## config.mk

```make
export PLATFORM = ihp-sg13g2
export DESIGN_NAME = ship_heading_unit
export DESIGN_NICKNAME = d
export VERILOG_FILES = /design/src/rtl/heading_pkg.sv /design/src/rtl/quarter_sine_rom.sv /design/src/rtl/ship_heading_unit.sv
export SDC_FILE = /design/constraint.sdc
export NUM_CORES = 1
export LEC_CHECK = 0
export BUFFER_PORTS_ARGS = -buffer_cell sg13g2_buf_4
export CAP_MARGIN = 5
export CORE_ASPECT_RATIO = 1.1
export CORE_UTILIZATION = 60
export DETAILED_ROUTE_END_ITERATION = 10
export MAX_ROUTING_LAYER = Metal4
export PLACE_DENSITY = 0.8
export SETUP_SLACK_MARGIN = 0.5
export SYNTH_ARGS = -nofsm -noshare
export SYNTH_HDL_FRONTEND = slang
export SYNTH_HIERARCHICAL = 1
export SYNTH_SLANG_ARGS = --single-unit
```

## constraint.sdc

```tcl
create_clock -name clk -period 7.5 [get_ports clk]
set_input_delay 1.5 -clock clk [delete_from_list [all_inputs] [get_ports clk]]
set_output_delay 1.5 -clock clk [all_outputs]
set_load 0.005 [all_outputs]
```

## src/rtl/heading_pkg.sv

```systemverilog
// Shared types and constants for the ship heading unit: widths, FSM states and the
// quarter-wave angle folding used for both the sin and cos lookups.
package heading_pkg;

   localparam int ANGLE_W    = 9;
   localparam int TRIG_W     = 18;
   localparam logic signed [TRIG_W-1:0] TRIG_ONE = 18'sd131071;
   localparam int QROM_DEPTH = 91;

   typedef enum logic [2:0] {IDLE, FETCH_S, WAIT_S, FETCH_C, WAIT_C, COMMIT} hdg_state_t;

   // Folds a 0..359 degree angle onto the 0..90 quarter table; returns {rom_addr, negate}.
   function automatic logic [7:0] quad_map(input logic [ANGLE_W-1:0] a);
      logic [6:0] idx;
      logic       neg;
      if (a <= 9'd90) begin
         idx = 7'(a);
         neg = 1'b0;
      end else if (a <= 9'd180) begin
         idx = 7'(9'd180 - a);
         neg = 1'b0;
      end else if (a <= 9'd270) begin
         idx = 7'(a - 9'd180);
         neg = 1'b1;
      end else begin
         idx = 7'(9'd360 - a);
         neg = 1'b1;
      end
      return {idx, neg};
   endfunction

endpackage

```

## src/rtl/quarter_sine_rom.sv

```systemverilog
// Quarter-wave sine table, 91 x 17-bit magnitudes round(sin(i deg) * 131071),
// registered read with one cycle of latency.
module quarter_sine_rom
   import heading_pkg::*;
(
   input  logic        clk,
   input  logic [6:0]  address,
   output logic [16:0] q
);

   localparam int SIN_TBL [QROM_DEPTH] = '{
           0,   2288,   4574,   6860,   9143,  11424,  13701,  15974,  18242,  20504,
       22760,  25010,  27251,  29485,  31709,  33924,  36128,  38321,  40503,  42673,
       44829,  46972,  49100,  51214,  53311,  55393,  57458,  59505,  61534,  63544,
       65536,  67507,  69457,  71386,  73294,  75179,  77042,  78880,  80695,  82486,
       84251,  85990,  87704,  89390,  91050,  92681,  94285,  95859,  97405,  98921,
      100406, 101861, 103285, 104678, 106039, 107367, 108663, 109925, 111155, 112350,
      113511, 114637, 115729, 116785, 117806, 118791, 119739, 120651, 121527, 122365,
      123166, 123930, 124656, 125344, 125994, 126605, 127178, 127712, 128207, 128663,
      129080, 129457, 129795, 130094, 130353, 130572, 130752, 130891, 130991, 131051,
      131071
   };

   always_ff @(posedge clk)
      q <= (address < 7'(QROM_DEPTH)) ? 17'(SIN_TBL[address]) : '0;

endmodule

```

## src/rtl/ship_heading_unit.sv

```systemverilog
// Ship heading register stepped once per frame, with sin/cos looked up from a quarter-wave ROM.
// Optional ROT_ACCEL_EN: step doubles after ACCEL_FRAMES consecutive same-direction steps.
module ship_heading_unit
   import heading_pkg::*;
#(
   parameter int ANGLES       = 360,
   parameter int ROT_STEP     = 3,
   parameter int ACCEL_FRAMES = 4
) (
   input  logic              clk,
   input  logic              resetN,
   input  logic              vsync,
   input  logic              rot_left,
   input  logic              rot_right,
   output logic [ANGLE_W-1:0] angle,
   output logic [TRIG_W-1:0]  sin_val,
   output logic [TRIG_W-1:0]  cos_val,
   output logic              hdg_valid,
   output logic              busy
);

   // Sized for the doubled step so both builds share one datapath width.
   localparam int MAX_STEP = (ACCEL_FRAMES > 0) ? 2 * ROT_STEP : ROT_STEP;
   localparam int STEP_W   = $clog2(MAX_STEP + 1);

   hdg_state_t         r_state, w_state_nx;
   logic               r_go;
   logic [ANGLE_W-1:0] r_next;
   logic [TRIG_W-1:0]  r_sin_new, r_cos_new;
   logic [STEP_W-1:0]  w_step;
   logic [ANGLE_W:0]   w_sum, w_dif, w_cos_arg;
   logic [ANGLE_W-1:0] w_stepped, w_cos_ang;
   logic [7:0]         w_map_s, w_map_c;
   logic [6:0]         w_rom_addr;
   logic [16:0]        w_rom_q;
   logic [TRIG_W-1:0]  w_mag;
   logic               w_dir, w_sample, w_cap_s, w_cap_c, w_commit;

   assign w_dir    = rot_left ^ rot_right;
   assign w_sample = vsync && (r_state == IDLE) && !r_go;

`ifdef ROT_ACCEL_EN
   localparam int HOLD_W = $clog2(ACCEL_FRAMES + 1);
   logic [HOLD_W-1:0] r_hold;
   logic              r_hold_left;

   always_ff @(posedge clk or negedge resetN) begin
      if (!resetN) begin
         r_hold      <= '0;
         r_hold_left <= 1'b0;
      end else if (!w_dir) begin
         r_hold <= '0;
      end else if (w_sample) begin
         r_hold_left <= rot_left;
         if (r_hold == '0 || rot_left != r_hold_left) r_hold <= HOLD_W'(1);
         else if (r_hold != HOLD_W'(ACCEL_FRAMES))    r_hold <= r_hold + 1'b1;
      end
   end

   assign w_step = (r_hold >= HOLD_W'(ACCEL_FRAMES)) ? STEP_W'(2 * ROT_STEP) : STEP_W'(ROT_STEP);
`else
   assign w_step = STEP_W'(ROT_STEP);
`endif

   // One correction of ANGLES is enough because the step never reaches a full turn.
   assign w_sum = {1'b0, angle} + 10'(w_step);
   assign w_dif = {1'b0, angle} - 10'(w_step);

   always_comb begin
      if (rot_left)
         w_stepped = (w_sum >= 10'(ANGLES)) ? ANGLE_W'(w_sum - 10'(ANGLES)) : ANGLE_W'(w_sum);
      else
         w_stepped = w_dif[ANGLE_W] ? ANGLE_W'(w_dif + 10'(ANGLES)) : ANGLE_W'(w_dif);
   end

   assign w_cos_arg = {1'b0, r_next} + 10'd90;
   assign w_cos_ang = (w_cos_arg >= 10'd360) ? ANGLE_W'(w_cos_arg - 10'd360) : ANGLE_W'(w_cos_arg);
   assign w_map_s   = quad_map(r_next);
   assign w_map_c   = quad_map(w_cos_ang);
   assign w_mag     = {1'b0, w_rom_q};

   quarter_sine_rom u_rom (
      .clk     (clk),
      .address (w_rom_addr),
      .q       (w_rom_q)
   );

   always_comb begin
      w_state_nx = r_state;
      w_rom_addr = w_map_s[7:1];
      w_cap_s    = 1'b0;
      w_cap_c    = 1'b0;
      w_commit   = 1'b0;
      case (r_state)
         IDLE:    if (r_go) w_state_nx = FETCH_S;
         FETCH_S: w_state_nx = WAIT_S;
         WAIT_S:  begin w_cap_s = 1'b1; w_state_nx = FETCH_C; end
         FETCH_C: begin w_rom_addr = w_map_c[7:1]; w_state_nx = WAIT_C; end
         WAIT_C:  begin w_cap_c = 1'b1; w_state_nx = COMMIT; end
         COMMIT:  begin w_commit = 1'b1; w_state_nx = IDLE; end
         default: w_state_nx = IDLE;
      endcase
   end

   always_ff @(posedge clk or negedge resetN) begin
      if (!resetN) r_state <= IDLE;
      else         r_state <= w_state_nx;
   end

   // The vsync edge only latches the target; the lookup starts on the following edge.
   always_ff @(posedge clk or negedge resetN) begin
      if (!resetN) begin
         r_go      <= 1'b0;
         r_next    <= '0;
         r_sin_new <= '0;
         r_cos_new <= '0;
         angle     <= '0;
         sin_val   <= '0;
         cos_val   <= TRIG_ONE;
         hdg_valid <= 1'b0;
      end else begin
         r_go      <= w_sample && w_dir;
         hdg_valid <= w_commit;
         if (w_sample && w_dir) r_next    <= w_stepped;
         if (w_cap_s)           r_sin_new <= w_map_s[0] ? -w_mag : w_mag;
         if (w_cap_c)           r_cos_new <= w_map_c[0] ? -w_mag : w_mag;
         if (w_commit) begin
            angle   <= r_next;
            sin_val <= r_sin_new;
            cos_val <= r_cos_new;
         end
      end
   end

   assign busy = (r_state != IDLE);

endmodule
```

==> results of run 1 <==
[layer usage]
layer / share of wire [%] / wire, um
Metal2: 46 / 15900
Metal3: 44 / 15100
Metal4: 10 / 3450
Metal5: 0 / 0
[cell type report]
type | instances | area (sq um) | area share, %
multi-input combinational | 864 | 8570 | 50.8
clock buffer | 17 | 749 | 4.44
timing repair buffer | 187 | 1730 | 10.2
tie | 17 | 123 | 0.730
sequential | 112 | 5490 | 32.5
inverter | 41 | 229 | 1.35
[cell usage after synthesis]
| cell type | instances |
|---|---|
| xnor2_1 | 24 |
| a21oi_2 | 3 |
| a21o_2 | 1 |
| nand2_2 | 3 |
| inv_2 | 3 |
| a221oi_1 | 29 |
| nand2_1 | 137 |
| buf_16 | 5 |
| nand3_1 | 33 |
| buf_8 | 23 |
| a21oi_1 | 97 |
| nor2b_1 | 28 |
| nor3_1 | 26 |
| nor2_1 | 85 |
| a22oi_1 | 30 |
| nor4_2 | 2 |
| a21o_1 | 19 |
| nand4_1 | 11 |
| nor2b_2 | 5 |
| tiehi | 1 |
| or2_2 | 3 |
| dfrbpq_1 | 112 |
| buf_4 | 10 |
| o21ai_1 | 156 |
| nor3_2 | 2 |
| xor2_1 | 29 |
| buf_1 | 44 |
| nand3b_1 | 7 |
| and4_1 | 6 |
| and2_1 | 20 |
| nor4_1 | 10 |
| mux2_1 | 36 |
| nand2b_1 | 38 |
| or2_1 | 11 |
| or4_1 | 6 |
| and3_1 | 2 |
| nor2_2 | 3 |
| nand2b_2 | 2 |
| buf_2 | 34 |
| inv_1 | 38 |
[critical path, delay by kind of cell, from the launching register on]
| family | cells | cell delay (ns) |
|---|---|---|
| AOI/OAI and AO/OA | 6 | 1.10 |
| xor gates and xnor gates | 1 | 0.27 |
| buffers and inverters | 4 | 0.83 |
| DFF | 1 | 0.26 |
| muxes | 1 | 0.16 |
| and+or+nand+nor | 4 | 0.98 |
[worst max-delay path by stage]
stage / endpoint / cells past startpoint / from / slack [ns]
floorplan: u_rom/q[5] / 19 / r_next[6] / 5.02
global placement: u_rom/q[4] / 20 / r_next[2] / 4.04
detailed placement: u_rom/q[4] / 20 / r_next[2] / 3.99
CTS: u_rom/q[4] / 19 / r_next[8] / 3.92
global route: u_rom/q[6] / 17 / r_next[3] / 3.54
finish: u_rom/q[6] / 16 / r_next[8] / 3.78
[metrics by stage]
stage | util (%) | cells | area, sq um | hold WS [ns]
after floorplan | - | 1150 | 16000 | 0.257
after global placement | 62.8 | 1221 | 16100 | 0.270
after detailed placement | 62.8 | 1221 | 16100 | 0.270
after CTS | 65.7 | 1238 | 16900 | 0.279
after global routing | 65.7 | 1238 | 16900 | 0.286
final | 65.7 | 1238 | 16900 | 0.279
[flip-flops by register name, indices dropped and copies added (netlist names)]
name	count
cos_val	18
r_cos_new	18
r_sin_new	18
sin_val	18
u_rom/q	17
angle	9
r_next	9
r_state	3
hdg_valid	1
r_go	1
[kinds of logic after synthesis]
| logic type | share of synthesized area [%] |
|---|---|
| other cells | 0.0458 |
| buf+inv | 11.2 |
| simple gates | 24.1 |
| compound gates | 21.1 |
| flops | 34.6 |
| mux | 4.12 |
| xor+xnor | 4.86 |
[cell usage in the layout (no fill, tap or decap), types with 5 or more instances in the layout]
master | Yosys | final
a221oi_1 | 29 | 29
nand3_1 | 33 | 33
dfrbpq_1 | 112 | 112
a21oi_1 | 97 | 97
nor3_1 | 26 | 26
buf_16 | 5 | 16
or4_1 | 6 | 6
nor2_1 | 85 | 85
o21ai_1 | 156 | 156
nor4_1 | 10 | 10
inv_1 | 38 | 38
buf_4 | 10 | 51
nand2_1 | 137 | 137
buf_1 | 44 | 136
and4_1 | 6 | 6
xnor2_1 | 24 | 24
nand2b_1 | 38 | 38
nor2b_1 | 28 | 28
and2_1 | 20 | 20
a22oi_1 | 30 | 30
mux2_1 | 36 | 36
nand3b_1 | 7 | 7
nor2b_2 | 5 | 5
xor2_1 | 29 | 29
nand4_1 | 11 | 11
tiehi | 1 | 17
a21o_1 | 19 | 19
or2_1 | 11 | 11
==> flow_summary.json, run 1 <==
{
  "status": "complete, but fails checks",
  "violations": "fanout limit",
  "post-route-drc-count": 0,
  "worstHoldEndpoint": "cos_val[13]",
  "rsz0062_at_grt": "false",
  "worstPathArrival_ns": 3.90,
  "ys_seq_area_share_pct": 34.6,
  "grt_util_metal2_pct": 29.7,
  "cts_made_buffers": 17,
  "path_class": "flip-flop to flip-flop",
  "portBuffers": 51,
  "routed_via_density": 7.06,
  "place_ws_ns": 3.99,
  "busiest_layer": "Metal2",
  "grt_util_metal3_pct": 17.8,
  "path_clk_slew_ns": 0.03,
  "ys_warn_count": 4,
  "grt_pass1_vias": 8209,
  "hold_buffers": 0,
  "slew_violations": 0,
  "skew_ns": 0.00755,
  "start_util_pct": 61.6,
  "worstSetupEndpointType": "flip-flop",
  "fmax_ghz": 0.269,
  "r2r_end": "u_rom/q[6]",
  "ioPinCount": 52,
  "gp_congestion": 0.772,
  "critPathMaxFanout": 8,
  "die_w_um": 190,
  "area_growth_pct": 6.63,
  "timing.rr.start": "r_next[8]",
  "drv_cap": 0,
  "netlist_area_sq_um": 15800,
  "setup_tns_ns": 0,
  "die-area_sq_um": 39000,
  "syn_inst": 1134,
  "die_h_um": 205,
  "synth.largest_area_cell": "dfrbpq_1",
  "setup_viol": 0,
  "antenna_found_initial": 0,
  "diodes": 0,
  "critPathLaunchType": "flip-flop",
  "use_metal4_pct": 0.344,
  "drive_above_1_share_pct": 7.67,
  "clock-root-buffer": "buf_8",
  "wl_mm": 34.5,
  "ff2ff_path_depth": 16,
  "postCtsSetupRepairBufs": 0,
  "dp_hpwl_mm": 26.3,
  "ys_types": 40,
  "hp-class": "flip-flop to flip-flop",
  "h-tree-depth": 4,
  "grt_usage_pct": 16.1,
  "ys_ff_latch": 112,
  "netlist.area_leader.share_pct": 34.6,
  "slew_headroom_pct": 79.9,
  "post-route-min-period_ns": 3.72,
  "finalCritPeriodShare_pct": 49.7,
  "holdPathStages": 1,
  "hold_violations": 0,
  "hold_start": "r_cos_new[13]",
  "nets": 1245,
  "wl_per_cell_um": 27.8,
  "setup_slack_ns": 3.78,
  "worst_pin_slew_ns": 0.504,
  "core_area_sq_um": 25700,
  "syn_avg_cell_area_sq_um": 14.0,
  "cts_resized": 0,
  "cts.sinks": 112,
  "slowest_stage": "a221oi_1",
  "first_iter_violations": 822,
  "firstDrtPassIters": 5,
  "num_vias": 8744,
  "grt_pass1_wl_mm": 54.0,
  "required_ns": 7.68,
  "grt_overflow": 0,
  "placementRows": 44,
  "yosys-top-cells-area": "dfrbpq_1, o21ai_1, nand2_1",
  "rrSetupSlack_ns": 3.78,
  "filler_cell_count": 1327,
  "slowest_delay_ns": 0.41,
  "grt_max_degree": 17,
  "cts_tree": "built",
  "cts_max_path_buffers": 2,
  "path_cells": "buf_1 -> nand2b_1 -> nor3_1 -> and2_1 -> o21ai_1 -> a221oi_1 -> a221oi_1 -> mux2_1 -> xnor2_1 -> buf_1 -> buf_1 -> buf_1 -> and2_1 -> a221oi_1 -> a221oi_1 -> a21o_1",
  "ant_nets": 0,
  "tap_cells": 0,
  "drv_fanout": 1,
  "clk_latency_ns": 0.30
}
Power of run 1 is left out: the tool's default activity adds up to more than one toggle a clock period on the data nets, which glitch-free logic cannot reach.
==> run 2, diff against run 1 <==
Settings changed: ABC_AREA set to 1.
Clock period 7.5 ns to 3.6 ns, I/O delays scaled along.
==> run 2 against run 1 <==
The flow still finishes with violations (fanout limit). First-iteration DRC count down 23%. Cell count up 4.4%. Critical endpoint is now u_rom/q[1]. Critical path depth rose by 11. Highest routed layer unchanged.
==> flow_summary.json, run 2 <==
{
  "violations": "fanout limit",
  "diodes": 0,
  "critPathMaxFanout": 7,
  "final_core_util_pct": 69.8,
  "nets": 1300,
  "worst_pin_slew_ns": 0.533,
  "finalCritPeriodShare_pct": 84.1,
  "netlist_area_sq_um": 14200,
  "setup_tns_ns": 0,
  "setup_viol": 0,
  "worstSetupEndpointType": "flip-flop",
  "ys.flop_type": "dfrbpq_1",
  "final_cell_mix": "nand2_1, o21ai_1, nor2_1",
  "whs_ns": 0.280,
  "synth_common_cells": "nand2_1, o21ai_1, nor2_1",
  "multiInputGateArea_sq_um": 7300,
  "first_iter_violations": 631,
  "critPathLaunch": "r_next[3]",
  "regArea_sq_um": 5490,
  "clock-root-buffer": "buf_8",
  "slowest_stage": "dfrbpq_1",
  "cts_max_path_buffers": 2,
  "dp_hpwl_mm": 22.7,
  "firstDrtPassIters": 6,
  "slew_headroom_pct": 78.7,
  "final_common_cell": "nand2_1",
  "grt_overflow": 0,
  "critPathLaunchType": "flip-flop",
  "placementRows": 42,
  "die_h_um": 196,
  "cts_tree": "built",
  "post-route-min-period_ns": 3.03,
  "skew_ns": 0.0161,
  "netlist.area_leader.share_pct": 38.7,
  "core_area_sq_um": 23200,
  "hold_buffers": 0,
  "cts_made_buffers": 17,
  "grt_pass1_wl_mm": 47.6,
  "ant_nets": 0,
  "start_util_pct": 61.3,
  "syn_avg_cell_area_sq_um": 12.5,
  "area_growth_pct": 13.9,
  "syn_inst": 1135,
  "drv_cap": 0,
  "filler_cell_count": 1138,
  "drive_above_1_share_pct": 11.9,
  "drv_fanout": 1,
  "path_clk_slew_ns": 0.03,
  "grt_pass1_vias": 7723,
  "setup_slack_ns": 0.574,
  "path_class": "flip-flop to flip-flop",
  "hold_violations": 0,
  "cp_num_buf_inv": 7,
  "hp-class": "flip-flop to flip-flop",
  "timing.rr.start": "r_next[3]",
  "die-area_sq_um": 35700,
  "ys_ff_latch": 112,
  "routed_via_density": 6.40,
  "cts.sinks": 112,
  "place_ws_ns": 0.322,
  "yosys-top-cells-area": "dfrbpq_1, nand2_1, o21ai_1",
  "ys_seq_area_share_pct": 38.7,
  "yosysMostFrequentCell": "nand2_1",
  "post-route-drc-count": 0,
  "required_ns": 3.78,
  "tap_cells": 0,
  "ioPinCount": 52,
  "h-tree-depth": 4,
  "wl_per_cell_um": 23.4,
  "slew_violations": 0,
  "worstPathArrival_ns": 3.21,
  "ys_warn_count": 4,
  "status": "complete, but fails checks",
  "clk_latency_ns": 0.30,
  "fmax_ghz": 0.330,
  "synth.largest_area_cell": "dfrbpq_1",
  "slowest_delay_ns": 0.26,
  "ys_types": 35,
  "rsz0062_at_grt": "false",
  "antenna_found_initial": 0,
  "grt_usage_pct": 15.5,
  "grt_max_degree": 17,
  "portBuffers": 51,
  "num_vias": 8273,
  "wl_mm": 30.2,
  "hold_start": "r_cos_new[0]",
  "cp_top_family": "simple AND/OR/NAND/NOR gates",
  "die_w_um": 182,
  "gp_congestion": 0.798
}
run 2: cell type report:
type / instances / share of cell area (%)
multi-input combinational: 835 / 45.2
timing repair buffer: 178 / 10.6
sequential: 112 / 34.0
inverter: 134 / 4.85
clock buffer: 17 / 4.64
tie: 17 / 0.763
run 2: worst reg2reg max path, stage by stage (launching register included):
cell and delay (ns):
dfrbpq_1 0.26, inv_4 0.06, nand3_1 0.15, xnor2_1 0.13, nand3_1 0.14, nand2_2 0.10
nand3_1 0.16, nand2_1 0.08, nand2_2 0.11, o21ai_1 0.16, a21oi_2 0.14, inv_2 0.07
nand3_1 0.08, nand2_1 0.06, nand2_1 0.06, xnor2_1 0.15, buf_2 0.13, inv_4 0.05
buf_4 0.12, nand2_2 0.13, buf_1 0.11, buf_1 0.08, a21oi_1 0.09, nor2_1 0.07
nand2_1 0.04, nand3_1 0.07, nand2_1 0.07, o21ai_1 0.05
run 2: kinds of logic (layout without fill, tap and decap cells):
| group | count (synthesis) | count (layout) | synth area share, % |
|---|---|---|---|
| simple gates | 526 | 526 | 29.7 |
| flops | 112 | 112 | 38.7 |
| other cells | 1 | 17 | 0.0511 |
| mux | 1 | 1 | 0.128 |
| xor+xnor | 29 | 29 | 2.97 |
| buf+inv | 187 | 329 | 10.3 |
| compound gates | 279 | 279 | 18.2 |
run 2: final timing paths:
path,end,slack [ns],depth (start not counted)
hold / removal,cos_val[0],0.28,1
min in group asynchronous,r_next[4],0.65,1
setup / recovery,u_rom/q[1],0.57,27
setup reg to reg,u_rom/q[1],0.57,27
max in group asynchronous,r_cos_new[4],2.19,4
hold reg to reg,cos_val[0],0.28,1
run 2: routing by layer:
layer / vias up / track usage [%] / wire length, um
Metal2: 3651 / 28.3 / 14100
Metal1: 4065 / - / -
Metal3: 557 / 16.8 / 12800
Metal5: - / - / 0
Metal4: 0 / 1.11 / 3330
run 2: through the flow:
| stage | instance area (sq um) | std cells |
|---|---|---|
| 3_3_place_gp | 15000 | 1237 |
| 6_report | 16200 | 1293 |
| 4_1_cts | 15800 | 1258 |
| 5_1_grt | 16200 | 1293 |
| 2_1_floorplan | 14300 | 1151 |
| 3_5_place_dp | 15000 | 1237 |
run 2: repair_timing:
item                       CTS  global route
pin swaps                    3            13
setup buffers                4            35
gates resized for setup      7            35
setup endpoints to repair   16            17
Power of run 2 is left out for the same reason.
